$ cat config.mk
export PLATFORM = ihp-sg13g2
export DESIGN_NAME = coherence_control
export DESIGN_NICKNAME = d
export VERILOG_FILES = /design/src/rtl/coherence_control.sv
export SDC_FILE = /design/constraint.sdc
export NUM_CORES = 1
export LEC_CHECK = 0
export ABC_CLOCK_PERIOD_IN_PS = 5000
export BUFFER_PORTS_ARGS = -buffer_cell sg13g2_buf_2
export CORE_ASPECT_RATIO = 1.2
export CORE_MARGIN = 24
export CORE_UTILIZATION = 24
export DETAILED_ROUTE_END_ITERATION = 7
export PLACE_DENSITY = 0.61
export SETUP_SLACK_MARGIN = 0.4
export SYNTH_ARGS = -nofsm -noshare
export SYNTH_HDL_FRONTEND = slang
export SYNTH_SLANG_ARGS = --single-unit
$ cat constraint.sdc
create_clock -name CLK -period 5 [get_ports CLK]
set_input_delay 1.5 -clock CLK [delete_from_list [all_inputs] [get_ports CLK]]
set_output_delay 1.5 -clock CLK [all_outputs]
set_load 0.01 [all_outputs]
$ cat src/rtl/coherence_control.sv
// Two-core coherence controller: arbitrates fetch, writeback and snooped data traffic onto one RAM port.
// Optional CCIF_RR_EN selects round-robin tie-breaking; otherwise core 0 wins ties.
module coherence_control #(
  parameter int DATA_W = 32
) (
  input  logic                   CLK,
  input  logic                   nRST,
  input  logic [1:0]             iREN,
  input  logic [1:0][DATA_W-1:0] iaddr,
  output logic [1:0]             iwait,
  output logic [1:0][DATA_W-1:0] iload,
  input  logic [1:0]             dREN,
  input  logic [1:0]             dWEN,
  input  logic [1:0][DATA_W-1:0] daddr,
  input  logic [1:0][DATA_W-1:0] dstore,
  input  logic [1:0]             cctrans,
  input  logic [1:0]             ccwrite,
  output logic [1:0]             dwait,
  output logic [1:0][DATA_W-1:0] dload,
  output logic [1:0]             ccwait,
  output logic [1:0]             ccinv,
  output logic [1:0][DATA_W-1:0] ccsnoopaddr,
  output logic                   ramREN,
  output logic                   ramWEN,
  output logic [DATA_W-1:0]      ramaddr,
  output logic [DATA_W-1:0]      ramstore,
  input  logic [DATA_W-1:0]      ramload,
  input  logic [1:0]             ramstate
);

  typedef enum logic [2:0] {IDLE, IFETCH, WB, SNOOP, XFER1, XFER2, READ1, READ2} state_t;
  localparam logic [1:0] RAM_ACCESS = 2'd2;

  state_t state_q, state_d;
  logic   req_q, req_d;
  logic   ptr_q, ptr_d;
  logic   armed_q, armed_d;

  logic       snp, access, pri, win;
  logic [1:0] wb_req, sn_req, cand;

  function automatic logic pick(input logic [1:0] c, input logic p);
    if (c == 2'b11) return p;
    return c[1];
  endfunction

  always_ff @(posedge CLK or negedge nRST) begin
    if (!nRST) begin
      state_q <= IDLE;
      req_q   <= 1'b0;
      ptr_q   <= 1'b0;
      armed_q <= 1'b0;
    end else begin
      state_q <= state_d;
      req_q   <= req_d;
      ptr_q   <= ptr_d;
      armed_q <= armed_d;
    end
  end

  always_comb begin
    state_d     = state_q;
    req_d       = req_q;
    ptr_d       = ptr_q;
    armed_d     = 1'b0;
    iwait       = 2'b11;
    dwait       = 2'b11;
    iload       = '0;
    dload       = '0;
    ccwait      = '0;
    ccinv       = '0;
    ccsnoopaddr = '0;
    ramREN      = 1'b0;
    ramWEN      = 1'b0;
    ramaddr     = '0;
    ramstore    = '0;

    snp    = ~req_q;
    access = (ramstate == RAM_ACCESS);
    wb_req = dWEN & ~cctrans;
    sn_req = (dREN | dWEN) & cctrans;
    cand   = (|wb_req) ? wb_req : (|sn_req) ? sn_req : iREN;
`ifdef CCIF_RR_EN
    pri = ptr_q;
`else
    pri = 1'b0;
`endif
    win = pick(cand, pri);

    // Snooped core sees the request for the whole coherence transaction
    if (state_q inside {SNOOP, XFER1, XFER2, READ1, READ2}) begin
      ccwait[snp]      = 1'b1;
      ccsnoopaddr[snp] = daddr[req_q];
      ccinv[snp]       = ccwrite[req_q];
    end

    unique case (state_q)
      IDLE: begin
        if (|cand) begin
          req_d   = win;
`ifdef CCIF_RR_EN
          ptr_d   = ~win;
`endif
          state_d = (|wb_req) ? WB : (|sn_req) ? SNOOP : IFETCH;
        end
      end
      IFETCH: begin
        ramREN  = 1'b1;
        ramaddr = iaddr[req_q];
        if (access) begin
          iload[req_q] = ramload;
          iwait[req_q] = 1'b0;
          state_d      = IDLE;
        end
      end
      WB: begin
        // Write only while the cache still holds dWEN so no stale word lands in RAM
        if (dWEN[req_q]) begin
          ramWEN   = 1'b1;
          ramaddr  = daddr[req_q];
          ramstore = dstore[req_q];
          if (access) dwait[req_q] = 1'b0;
        end else begin
          state_d = IDLE;
        end
      end
      SNOOP: begin
        armed_d = 1'b1;
        if (armed_q) begin
          armed_d = 1'b0;
          state_d = ccwrite[snp] ? XFER1 : READ1;
        end
      end
      XFER1, XFER2: begin
        ramWEN       = 1'b1;
        ramaddr      = daddr[req_q];
        ramstore     = dstore[snp];
        dload[req_q] = dstore[snp];
        if (access) begin
          dwait   = 2'b00;
          state_d = (state_q == XFER1) ? XFER2 : IDLE;
        end
      end
      READ1, READ2: begin
        ramREN       = 1'b1;
        ramaddr      = daddr[req_q];
        dload[req_q] = ramload;
        if (dWEN[req_q]) begin
          ramWEN   = 1'b1;
          ramstore = dstore[req_q];
        end
        if (access) begin
          dwait[req_q] = 1'b0;
          state_d      = (state_q == READ1) ? READ2 : IDLE;
        end
      end
      default: state_d = IDLE;
    endcase
  end

endmodule

**After elaboration in Yosys (flattened, before gate mapping)**

Index checks and enable logic that the tools add are counted.

- Multiplexer cells: 59
- Order comparisons: 4
- Reductions and logical operators: 14
- Eq/ne operators: 15
- Bitwise logic cells: 10

Operators by type and width:

| kind | count |
|---|---|
| 32-bit 2-to-1 mux | 12 |
| 64-bit AND | 3 |
| 64-bit 2-to-1 mux | 3 |
| 64-bit case mux with 2 select lines | 1 |
| 32-bit case mux with 3 select lines | 1 |
| 32-bit demux with 1-bit select | 2 |
| 32-bit case mux with 2 select lines | 1 |
| 3-bit 2-to-1 mux | 8 |
| 2-bit 2-to-1 mux | 11 |
| 3-bit case mux with 6 select lines | 1 |
| 1-bit 2-to-1 mux | 15 |
| 3-bit equality test, second input constant | 4 |
| 2-bit != test, second input constant | 6 |
| 2-bit OR reduction | 5 |
| 2-bit AND | 3 |
| 3-bit by 2-bit equality test with 1-bit output, second input constant | 2 |
| 2-bit case mux with 3 select lines | 1 |
| 6-bit AND reduction | 1 |
| 3-bit OR reduction | 2 |
| 5-bit nonzero test | 1 |
| 2-bit equality test, second input constant | 2 |
| 1-bit by 2-bit < comparator with 1-bit output, second input constant | 2 |
| 2-bit NOT | 2 |
| 4-bit OR reduction | 1 |
| other kinds (9) | 12 |

- Input bits: 238
- Output and inout bits: 266
- Register bits: 5

**Logic depth before layout (Yosys ltp)**

Gate-level depths: netlist of the first run.

- Depth in word-level cells: 8
- Mapped depth: 8

**Worst setup path after synthesis of the first run**

OpenSTA, ideal clock, no wires.

- Path kind: input -> output
- Start point: input dWEN[1]
- End point: output ramstore[10]
- Cell stages on the path: 8
- Data required time: 3.500 ns
- Setup slack: 1.312 ns
- Path buffers: 3
- Arrival: 2.188 ns
- Cells stage by stage: buf_2 > mux2_1 > nand2_1 > nor2_2 > buf_8 > buf_8 > a221oi_1 > a21oi_1

- Longest elaborated chain between the ends: 4

RTL lines:

| element | line | text |
|---|---|---|
| from (decl) | 13 | `input logic [1:0] dWEN,` |
| 1-bit 2-to-1 mux (not written as such) (2 in series) | 118, 148 |  |
| 32-bit 2-to-1 mux | 118, 148 |  |
| 32-bit case mux with 2 select lines | 97 | `unique case (state_q)` |
| to (decl) | 26 | `output logic [DATA_W-1:0] ramstore,` |

No other way between the ends. The select of a mux whose other input is x is not followed.

==> impl_metrics.py, run 1 <==
metrics = {
    "cells_and_area": {
        "fin_nets": 1508,
        "syn2layout_area_growth_pct": 65.71,
        "final_layout_size_suffix_gt1_share_pct": 40.58,
        "antennaDiodeCount": 0,
        "fin_cells": 1269,
        "nFillCells": 1964,
    },
    "yosys": {
        "yosysWarningCount": 1,
        "netlist_instances": 732,
        "ys_ff_latch": 5,
        "ys.flop_type": "dfrbpq_1",
        "netlist_area_um2": 6900,
        "synthTopCellsByCount": "a22oi_1 (99), and2_1 (99), inv_1 (98), a21oi_1 (73), nand2_1 (73)",
        "synth_top_area_share_pct": 15.57,
        "synth_top_area_cell": "a22oi_1",
        "synthesis.nets": 970,
        "synthDistinctLibCells": 27,
        "synth.area.top_cells": "a22oi_1 (16%), and2_1 (13%), a21oi_1 (9.6%)",
        "yosysSeqAreaShare_pct": 3.552,
        "syn_area_per_cell_um2": 9.426,
    },
    "placement": {
        "port_buffers": 503,
        "dp_hpwl_mm": 36.25,
        "place_congestion": 0.6539,
        "dp.cells": 1265,
    },
    "detailed_routing": {
        "vias_per_cell": 5.686,
        "firstDrtPassIters": 4,
        "drt_iter0_drc": 509,
        "routed_wirelength_mm": 40.31,
        "ant_nets": 0,
        "drcViolationCount": 0,
        "vias": 7216,
        "wl_per_cell_um": 31.76,
    },
    "floorplanning": {
        "ios": 504,
        "row_count": 48,
        "dieArea_um2": 47400,
        "start_util_pct": 24.61,
        "core-area_um2": 28040,
        "die_h_um": 233.7,
        "die_w_um": 202.8,
        "tap_cells": 0,
    },
    "sta": {
        "worst_pin_slew_ns": 0.4807,
        "fin_skew_ns": 0.0003615,
        "fanout_violations": 0,
        "drv_slew": 0,
        "maxSlewHeadroom_pct": 80.83,
        "fin_crit_sh_pct": 83.49,
        "setup_violations": 0,
        "period_minus_slack_ns": 4.175,
        "max_clock_freq_mhz": 239.5,
        "tns_ns": 0,
        "final-hold-violation-count": 0,
        "rsz0062_at_grt": "no",
    },
    "clocking": {
        "clock_latency_ns": 0.12,
        "cts_inserted_buffers": 3,
        "cts_resized": 0,
        "cts_max_path_buffers": 2,
        "cts_root_buf": "buf_8",
        "tritoncts": "done",
        "clock_sinks": 5,
        "cts_hold_buf": 0,
        "htreeDepth": 1,
        "post-cts-setup-buffer-count": 0,
        "path_clk_slew_ns": 0.02,
    },
    "critical_path": {
        "crit_chain": "buf_2, nand2b_1, nor3_2, buf_1, and2_1, buf_2",
        "reg2reg_slack_ns": 3.48,
        "worstPathMaxFanout": 8,
        "crit_family": "simple AND/OR/NAND/NOR gates",
        "max_stage_delay_ns": 0.44,
        "crit_top_cell": "buf_2",
        "cp_data_required_time_ns": 3.50,
        "cp-start-kind": "input port",
        "endpoint_kind": "output pin",
        "crit_buf_inv": 3,
        "slowest_stage": "nor3_2",
        "arrival_ns": 2.67,
        "crit_type": "in -> out",
    },
    "outcome": {
        "status": "finished, final reports clean",
    },
    "power": {
        "p_per_area_nw_per_um2": 169.7,
        "ir_drop_mv": 4.473,
        "p_leak_nw": 1087,
        "finalPower_mw": 1.941,
    },
    "global_routing": {
        "grt.total_usage_pct": 10.61,
        "grt_pass1_vias": 7192,
        "grt_overflow": 0,
        "grt_start_max_net_pins": 9,
        "antenna_found_initial": 0,
        "grt_pass1_wl_mm": 56.41,
    },
    "min_path": {
        "hold_path.class": "reg -> reg",
    },
    "run": {
        "maxCapViolCount": 0,
    },
}
[flip-flops by register name, indices dropped and copies added (netlist names)]
signal / count
req_q: 1
armed_q: 1
state_q: 3
[layout by cell type, fill, tap and decap left out]
master / synthesis / routed
a21o_1: 5 / 5
a21oi_1: 73 / 73
a221oi_1: 32 / 32
a22oi_1: 99 / 99
and2_1: 99 / 99
buf_1: 26 / 108
buf_2: 35 / 503
buf_8: 15 / 3
dfrbpq_1: 5 / 5
inv_1: 98 / 99
inv_2: 2 / 2
mux2_1: 3 / 3
nand2_1: 73 / 73
nand2_2: 1 / 1
nand2b_1: 4 / 4
nand3_1: 2 / 2
nand3b_1: 1 / 1
nand4_1: 1 / 1
nor2_1: 40 / 40
nor2_2: 2 / 2
nor2b_1: 6 / 6
nor3_1: 33 / 33
nor3_2: 4 / 4
o21ai_1: 69 / 69
or2_1: 1 / 1
or3_1: 1 / 1
[where the power goes]
part	switching, mW	internal (mW)	total [mW]
logic	1.08	0.704	1.79
registers	0.0151	0.0797	0.0948
clock network	0.0135	0.0445	0.0589
total	1.11	0.828	1.94
[cell families after synthesis]
| kind of cell | synth area share [%] |
|---|---|
| DFF | 3.552 |
| muxes | 0.7893 |
| buffers and inverters | 20.84 |
| AOI/OAI and AO/OA | 41.91 |
| and+or+nand+nor | 32.91 |
[cell type report]
class,instances,area [um^2],area share [%]
clock buffer,3,70.76,0.6189
timing repair buffer,611,5347,46.76
multi-input combinational,549,5218,45.64
sequential,5,244.9,2.142
inverter,100,547.9,4.792
clock inverter,1,5.443,0.04760
[layer usage]
metal | vias up | GRT usage (%) | wire length (um)
Metal5 | - | 0 | 0
Metal4 | 0 | 0 | 1103
Metal3 | 195 | 18.73 | 20250
Metal2 | 3421 | 24.24 | 18950
Metal1 | 3600 | - | -
[worst paths after layout]
| path | from | to | cells after the start |
|---|---|---|---|
| worst max-delay path | ramstate[0] | iload[8] | 6 |
| worst max register to register | req_q | state_q[1] | 7 |
| min in group asynchronous | nRST | req_q | 1 |
| max in group asynchronous | nRST | state_q[1] | 1 |
| worst min register to register | armed_q | armed_q | 1 |
| worst min-delay path | armed_q | armed_q | 1 |
[through the flow]
step                hold slack [ns]  utilization [%]  worst slack [ns]  instance area, um^2
detailed placement           0.2647            40.50            0.8303                11360
CTS                          0.2725            40.77            0.8256                11430
global placement             0.2688            40.50            0.8474                11360
finish                       0.2692            40.77            0.8253                11430
global route                 0.2805            40.77            0.7214                11430
floorplan                    0.2455                -             1.312                 6900
No activity file was read; power rests on OpenSTA's default activity.
==> inputs of run 2 (changes only) <==
--- a/config.mk
+++ b/config.mk
@@ -5,7 +5,7 @@
 export SDC_FILE = /design/constraint.sdc
 export NUM_CORES = 1
 export LEC_CHECK = 0
-export ABC_CLOCK_PERIOD_IN_PS = 5000
+export ABC_CLOCK_PERIOD_IN_PS = 4300
 export BUFFER_PORTS_ARGS = -buffer_cell sg13g2_buf_2
 export CORE_ASPECT_RATIO = 1.2
 export CORE_MARGIN = 24
==> constraint.sdc (replaced) <==
create_clock -name CLK -period 4.3 [get_ports CLK]
set_input_delay 1.29 -clock CLK [delete_from_list [all_inputs] [get_ports CLK]]
set_output_delay 1.29 -clock CLK [all_outputs]
set_load 0.01 [all_outputs]
==> run 2 against run 1 <==
  * Count of clock-buffer cells in the layout did not move
  * Sequential cell count did not move
  * Non-clock buffer count rose by 5
  * Register-to-register slack got worse by 0.48 ns
  * Utilization rose by 0.14 points
  * Setup slack got worse by 0.29 ns
  * Design area rose by 0.35%
  * Cell count rose by 0.39%
  * Critical path type unchanged
  * Critical endpoint is now ramstore[7]
  * Largest power group unchanged
==> impl_metrics.py, run 2 (synthesis results as in run 1) <==
metrics = {
    "global_routing": {
        "grt_start_max_net_pins": 9,
        "antenna_found_initial": 0,
        "grt_pass1_wl_mm": 56.27,
        "grt.total_usage_pct": 10.63,
        "grt_pass1_vias": 7186,
        "grt_overflow": 0,
    },
    "sta": {
        "fin_crit_sh_pct": 87.52,
        "tns_ns": 0,
        "final-hold-violation-count": 0,
        "setup_slack_ns": 0.5365,
        "maxSlewHeadroom_pct": 82.03,
        "setup_violations": 0,
        "period_minus_slack_ns": 3.763,
        "rsz0062_at_grt": "no",
        "fanout_violations": 0,
        "worst_pin_slew_ns": 0.4505,
        "max_clock_freq_mhz": 265.7,
        "drv_slew": 0,
        "fin_skew_ns": 0.0003917,
    },
    "clocking": {
        "clock_sinks": 5,
        "cts_root_buf": "buf_8",
        "path_clk_slew_ns": 0.02,
        "htreeDepth": 1,
        "cts_inserted_buffers": 3,
        "post-cts-setup-buffer-count": 0,
        "cts_hold_buf": 0,
        "cts_max_path_buffers": 2,
        "cts_resized": 0,
        "tritoncts": "done",
        "clock_latency_ns": 0.12,
    },
    "cells_and_area": {
        "syn2layout_area_growth_pct": 66.29,
        "fin_nets": 1513,
        "final_util_pct": 40.92,
        "multi_input_area_um2": 5218,
        "largest_register": "state_q",
        "register_area_um2": 244.9,
        "reg.largest.list": "state_q x3, armed_q x1, req_q x1",
        "final_cell_mix": "buf_2 (505), buf_1 (111), inv_1 (99), and2_1 (99), a22oi_1 (99)",
        "layout.cells.most_common": "buf_2",
        "final_layout_size_suffix_gt1_share_pct": 40.58,
        "antennaDiodeCount": 0,
        "largest_reg_flops": 3,
        "fin_cells": 1274,
        "nFillCells": 1984,
    },
    "detailed_routing": {
        "wl_metal2_mm": 19.15,
        "dr_wl_metal3_mm": 20.39,
        "drcViolationCount": 0,
        "route.metal4.wl_mm": 1.212,
        "wl_per_cell_um": 31.99,
        "ant_nets": 0,
        "firstDrtPassIters": 5,
        "routed_wirelength_mm": 40.75,
        "vias_per_cell": 5.670,
        "vias": 7223,
        "drt_iter0_drc": 446,
        "top_layer_used": "Metal4",
    },
    "critical_path": {
        "crit_chain": "buf_2, mux2_1, nand2_1, nor2_2, buf_1, buf_1, a221oi_1, a21oi_1, buf_2",
        "arrival_ns": 2.47,
        "max_stage_delay_ns": 0.20,
        "slowest_stage": "nor2_2",
        "cp_data_required_time_ns": 3.01,
        "crit_type": "in -> out",
        "endpoint_kind": "output pin",
        "cp-start-kind": "input port",
        "r2r.worst_path.cells": 6,
        "worstPathMaxFanout": 8,
    },
    "min_path": {
        "worstHoldPathCells": 1,
        "hold_path.class": "reg -> reg",
    },
    "placement": {
        "dp_slack_ns": 0.5463,
        "dp.cells": 1270,
        "place_congestion": 0.6451,
        "dp_hpwl_mm": 36.56,
        "port_buffers": 503,
    },
    "run": {
        "maxCapViolCount": 0,
    },
    "floorplanning": {
        "start_util_pct": 24.61,
        "row_count": 48,
        "dieArea_um2": 47400,
        "die_h_um": 233.7,
        "core-area_um2": 28040,
        "ios": 504,
        "tap_cells": 0,
        "die_w_um": 202.8,
    },
    "outcome": {
        "status": "finished, final reports clean",
    },
    "power": {
        "p_leak_nw": 1083,
        "p_per_area_nw_per_um2": 197.8,
        "ir_drop_mv": 3.621,
    },
}
[run 2: final cells by class]
| cell class | instances | area share [%] |
|---|---|---|
| inverter | 100 | 4.775 |
| clock inverter | 1 | 0.04744 |
| clock buffer | 3 | 0.6167 |
| timing repair buffer | 616 | 46.95 |
| sequential | 5 | 2.135 |
| multi-input combinational | 549 | 45.48 |
[run 2: critical path: cells and delay by family]
family / cells / cell delay (ns)
compound gates: 2 / 0.21
simple gates: 2 / 0.28
buf+inv: 4 / 0.57
mux: 1 / 0.12
[run 2: final timing paths]
check | from | endpoint | slack, ns
worst max-delay path | dWEN[1] | ramstore[7] | 0.54
worst min register to register | armed_q | armed_q | 0.28
worst min-delay path | armed_q | armed_q | 0.28
min in group asynchronous | nRST | state_q[0] | 1.38
max in group asynchronous | nRST | state_q[1] | 2.90
worst max register to register | state_q[1] | state_q[0] | 3.00
[run 2: metal layers]
layer | up-vias | global-route usage [%]
Metal2 | 3433 | 24.25
Metal4 | 0 | 0.1207
Metal1 | 3601 | -
Metal5 | - | 0
Metal3 | 189 | 18.71
[run 2: per-stage QoR]
stage	total power, mW	cell area, um^2	hold slack, ns
after global routing	2.461	11470	0.2943
after detailed placement	2.189	11400	0.2708
final	2.270	11470	0.2778
after global placement	2.190	11400	0.2703
after floorplan	1.264	6900	0.2455
after CTS	2.266	11470	0.2768
[run 2: report_power, final]
part           total (mW)  internal (mW)  switching [mW]
Combinational        2.09          0.827            1.26
Sequential          0.112         0.0927          0.0190
Clock              0.0695         0.0518          0.0168
Total                2.27          0.972            1.30
==> inputs of run 3 (changes only) <==
--- a/config.mk
+++ b/config.mk
@@ -8,11 +8,12 @@
 export ABC_CLOCK_PERIOD_IN_PS = 4300
 export BUFFER_PORTS_ARGS = -buffer_cell sg13g2_buf_2
 export CORE_ASPECT_RATIO = 1.2
-export CORE_MARGIN = 24
-export CORE_UTILIZATION = 24
+export CORE_MARGIN = 30
+export CORE_UTILIZATION = 38
 export DETAILED_ROUTE_END_ITERATION = 7
-export PLACE_DENSITY = 0.61
+export PLACE_DENSITY = 0.89
 export SETUP_SLACK_MARGIN = 0.4
+export SLEW_MARGIN = 25
 export SYNTH_ARGS = -nofsm -noshare
 export SYNTH_HDL_FRONTEND = slang
 export SYNTH_SLANG_ARGS = --single-unit
==> run 3 against run 2 <==
  * Combinational power about the same
  * Setup slack better by 0.075 ns
  * Cell count down 0.24%
  * Clock power down 1%
  * Largest power group unchanged
  * Design area down 0.17%
  * Utilization up 24 points
  * Critical endpoint is now ramstore[6]
  * Sequential cell count unchanged
  * Global-route usage up 3.5 points
  * Non-clock buffer count down 3
  * Die area down 20%
  * Register-to-register slack about the same
==> impl_metrics.py, run 3 (synthesis results as in run 1) <==
metrics = {
    "min_path": {
        "hold_path.class": "reg -> reg",
        "min_from": "armed_q",
        "worstHoldPathCells": 1,
        "min_to": "armed_q",
    },
    "floorplanning": {
        "die_h_um": 207.6,
        "row_count": 38,
        "tap_cells": 0,
        "ios": 504,
        "dieArea_um2": 38000,
        "start_util_pct": 39.25,
        "core-area_um2": 17580,
        "die_w_um": 183.0,
    },
    "sta": {
        "final-hold-violation-count": 0,
        "setup_slack_ns": 0.6118,
        "worst_pin_slew_ns": 0.3531,
        "rsz0062_at_grt": "no",
        "maxSlewHeadroom_pct": 85.92,
        "max_clock_freq_mhz": 271.1,
        "setup_violations": 0,
        "drv_slew": 0,
        "fin_crit_sh_pct": 85.77,
        "period_minus_slack_ns": 3.688,
        "fin_hold_ws_ns": 0.2922,
        "tns_ns": 0,
        "fanout_violations": 0,
        "fin_skew_ns": 0.001158,
    },
    "critical_path": {
        "r2r.worst_path.cells": 6,
        "cp-start-kind": "input port",
        "crit_path_start": "dWEN[1]",
        "r2r_start": "state_q[1]",
        "cp_data_required_time_ns": 3.01,
        "max_stage_delay_ns": 0.18,
        "crit_chain": "buf_2, mux2_1, nand2_1, nor2_2, buf_1, buf_1, a221oi_1, a21oi_1, buf_2",
        "r2r-end": "state_q[0]",
        "arrival_ns": 2.40,
        "slowest_stage": "buf_1",
        "worstPathMaxFanout": 8,
        "reg2reg_slack_ns": 3.00,
        "crit_type": "in -> out",
        "endpoint_kind": "output pin",
    },
    "run": {
        "maxCapViolCount": 0,
    },
    "detailed_routing": {
        "vias": 7501,
        "drt_iter0_drc": 594,
        "routed_wirelength_mm": 43.00,
        "firstDrtPassIters": 4,
        "drcViolationCount": 0,
        "ant_nets": 0,
        "wl_per_cell_um": 33.83,
        "vias_per_cell": 5.902,
    },
    "cells_and_area": {
        "largest_register": "state_q",
        "reg.largest.list": "state_q x3, armed_q x1, req_q x1",
        "final_cell_mix": "buf_2 (506), buf_1 (107), inv_1 (99), and2_1 (99), a22oi_1 (99)",
        "final_layout_size_suffix_gt1_share_pct": 40.76,
        "layout.cells.most_common": "buf_2",
        "largest_reg_flops": 3,
        "fin_cells": 1271,
        "antennaDiodeCount": 0,
        "syn2layout_area_growth_pct": 66.00,
        "fin_nets": 1510,
        "final_util_pct": 65.15,
        "finalInstanceArea_um2": 11450,
    },
    "clocking": {
        "clock_latency_ns": 0.12,
        "htreeDepth": 1,
        "path_clk_slew_ns": 0.02,
        "post-cts-setup-buffer-count": 0,
        "cts_hold_buf": 0,
        "cts_root_buf": "buf_8",
        "cts_resized": 0,
        "clock_sinks": 5,
        "cts_max_path_buffers": 2,
        "tritoncts": "done",
        "cts_inserted_buffers": 3,
    },
    "power": {
        "p_leak_nw": 461.8,
        "finalPower_mw": 2.299,
        "ir_drop_mv": 4.459,
        "p_per_area_nw_per_um2": 200.7,
    },
    "global_routing": {
        "grt_overflow": 0,
        "antenna_found_initial": 0,
        "grt_pass1_wl_mm": 57.50,
        "gr-usage-metal3_pct": 25.32,
        "grt_util_metal4_pct": 0.8382,
        "grt_start_max_net_pins": 9,
        "busiest_layer": "Metal2",
        "grt_pass1_vias": 6794,
        "grt.total_usage_pct": 14.09,
        "metal2_usage_pct": 30.82,
    },
    "placement": {
        "dpl_cell_area_um2": 11380,
        "place_congestion": 0.6756,
        "dp.cells": 1267,
        "dp_hpwl_mm": 39.04,
        "dp_slack_ns": 0.6010,
        "port_buffers": 503,
    },
    "outcome": {
        "status": "finished, final reports clean",
    },
}
==> run 3: critical path, delay by kind of cell <==
family / cells / cell delay (ns)
and+or+nand+nor: 2 / 0.24
buffers and inverters: 4 / 0.56
AOI/OAI and AO/OA: 2 / 0.20
muxes: 1 / 0.12
==> run 3: worst max-delay path by stage <==
| stage | end | slack (ns) | cells past startpoint |
|---|---|---|---|
| after floorplan | ramstore[10] | 1.03 | 8 |
| after global placement | ramstore[5] | 0.67 | 9 |
| after detailed placement | ramstore[6] | 0.60 | 9 |
| after CTS | ramstore[6] | 0.60 | 9 |
| after global routing | ramstore[6] | 0.45 | 9 |
| final | ramstore[6] | 0.61 | 9 |
==> run 3: power breakdown <==
group / switching, mW / internal [mW] / total, mW
Combinational: 1.30 / 0.826 / 2.12
Clock: 0.0165 / 0.0518 / 0.0686
Sequential: 0.0157 / 0.0926 / 0.108
==> run 3: layer usage <==
layer	share of wire [%]	vias up	wire length, um
Metal5	0.072	-	31
Metal4	7.2	6	3112
Metal3	51	435	21990
Metal2	42	3467	17860
Metal1	-	3593	-
==> run 3: layout make-up <==
class / instances / area (um^2)
clock inverter: 1 / 5.443
multi-input combinational: 549 / 5218
fill: 996 / 6127
timing repair buffer: 613 / 5367
inverter: 100 / 547.9
clock buffer: 3 / 70.76
sequential: 5 / 244.9
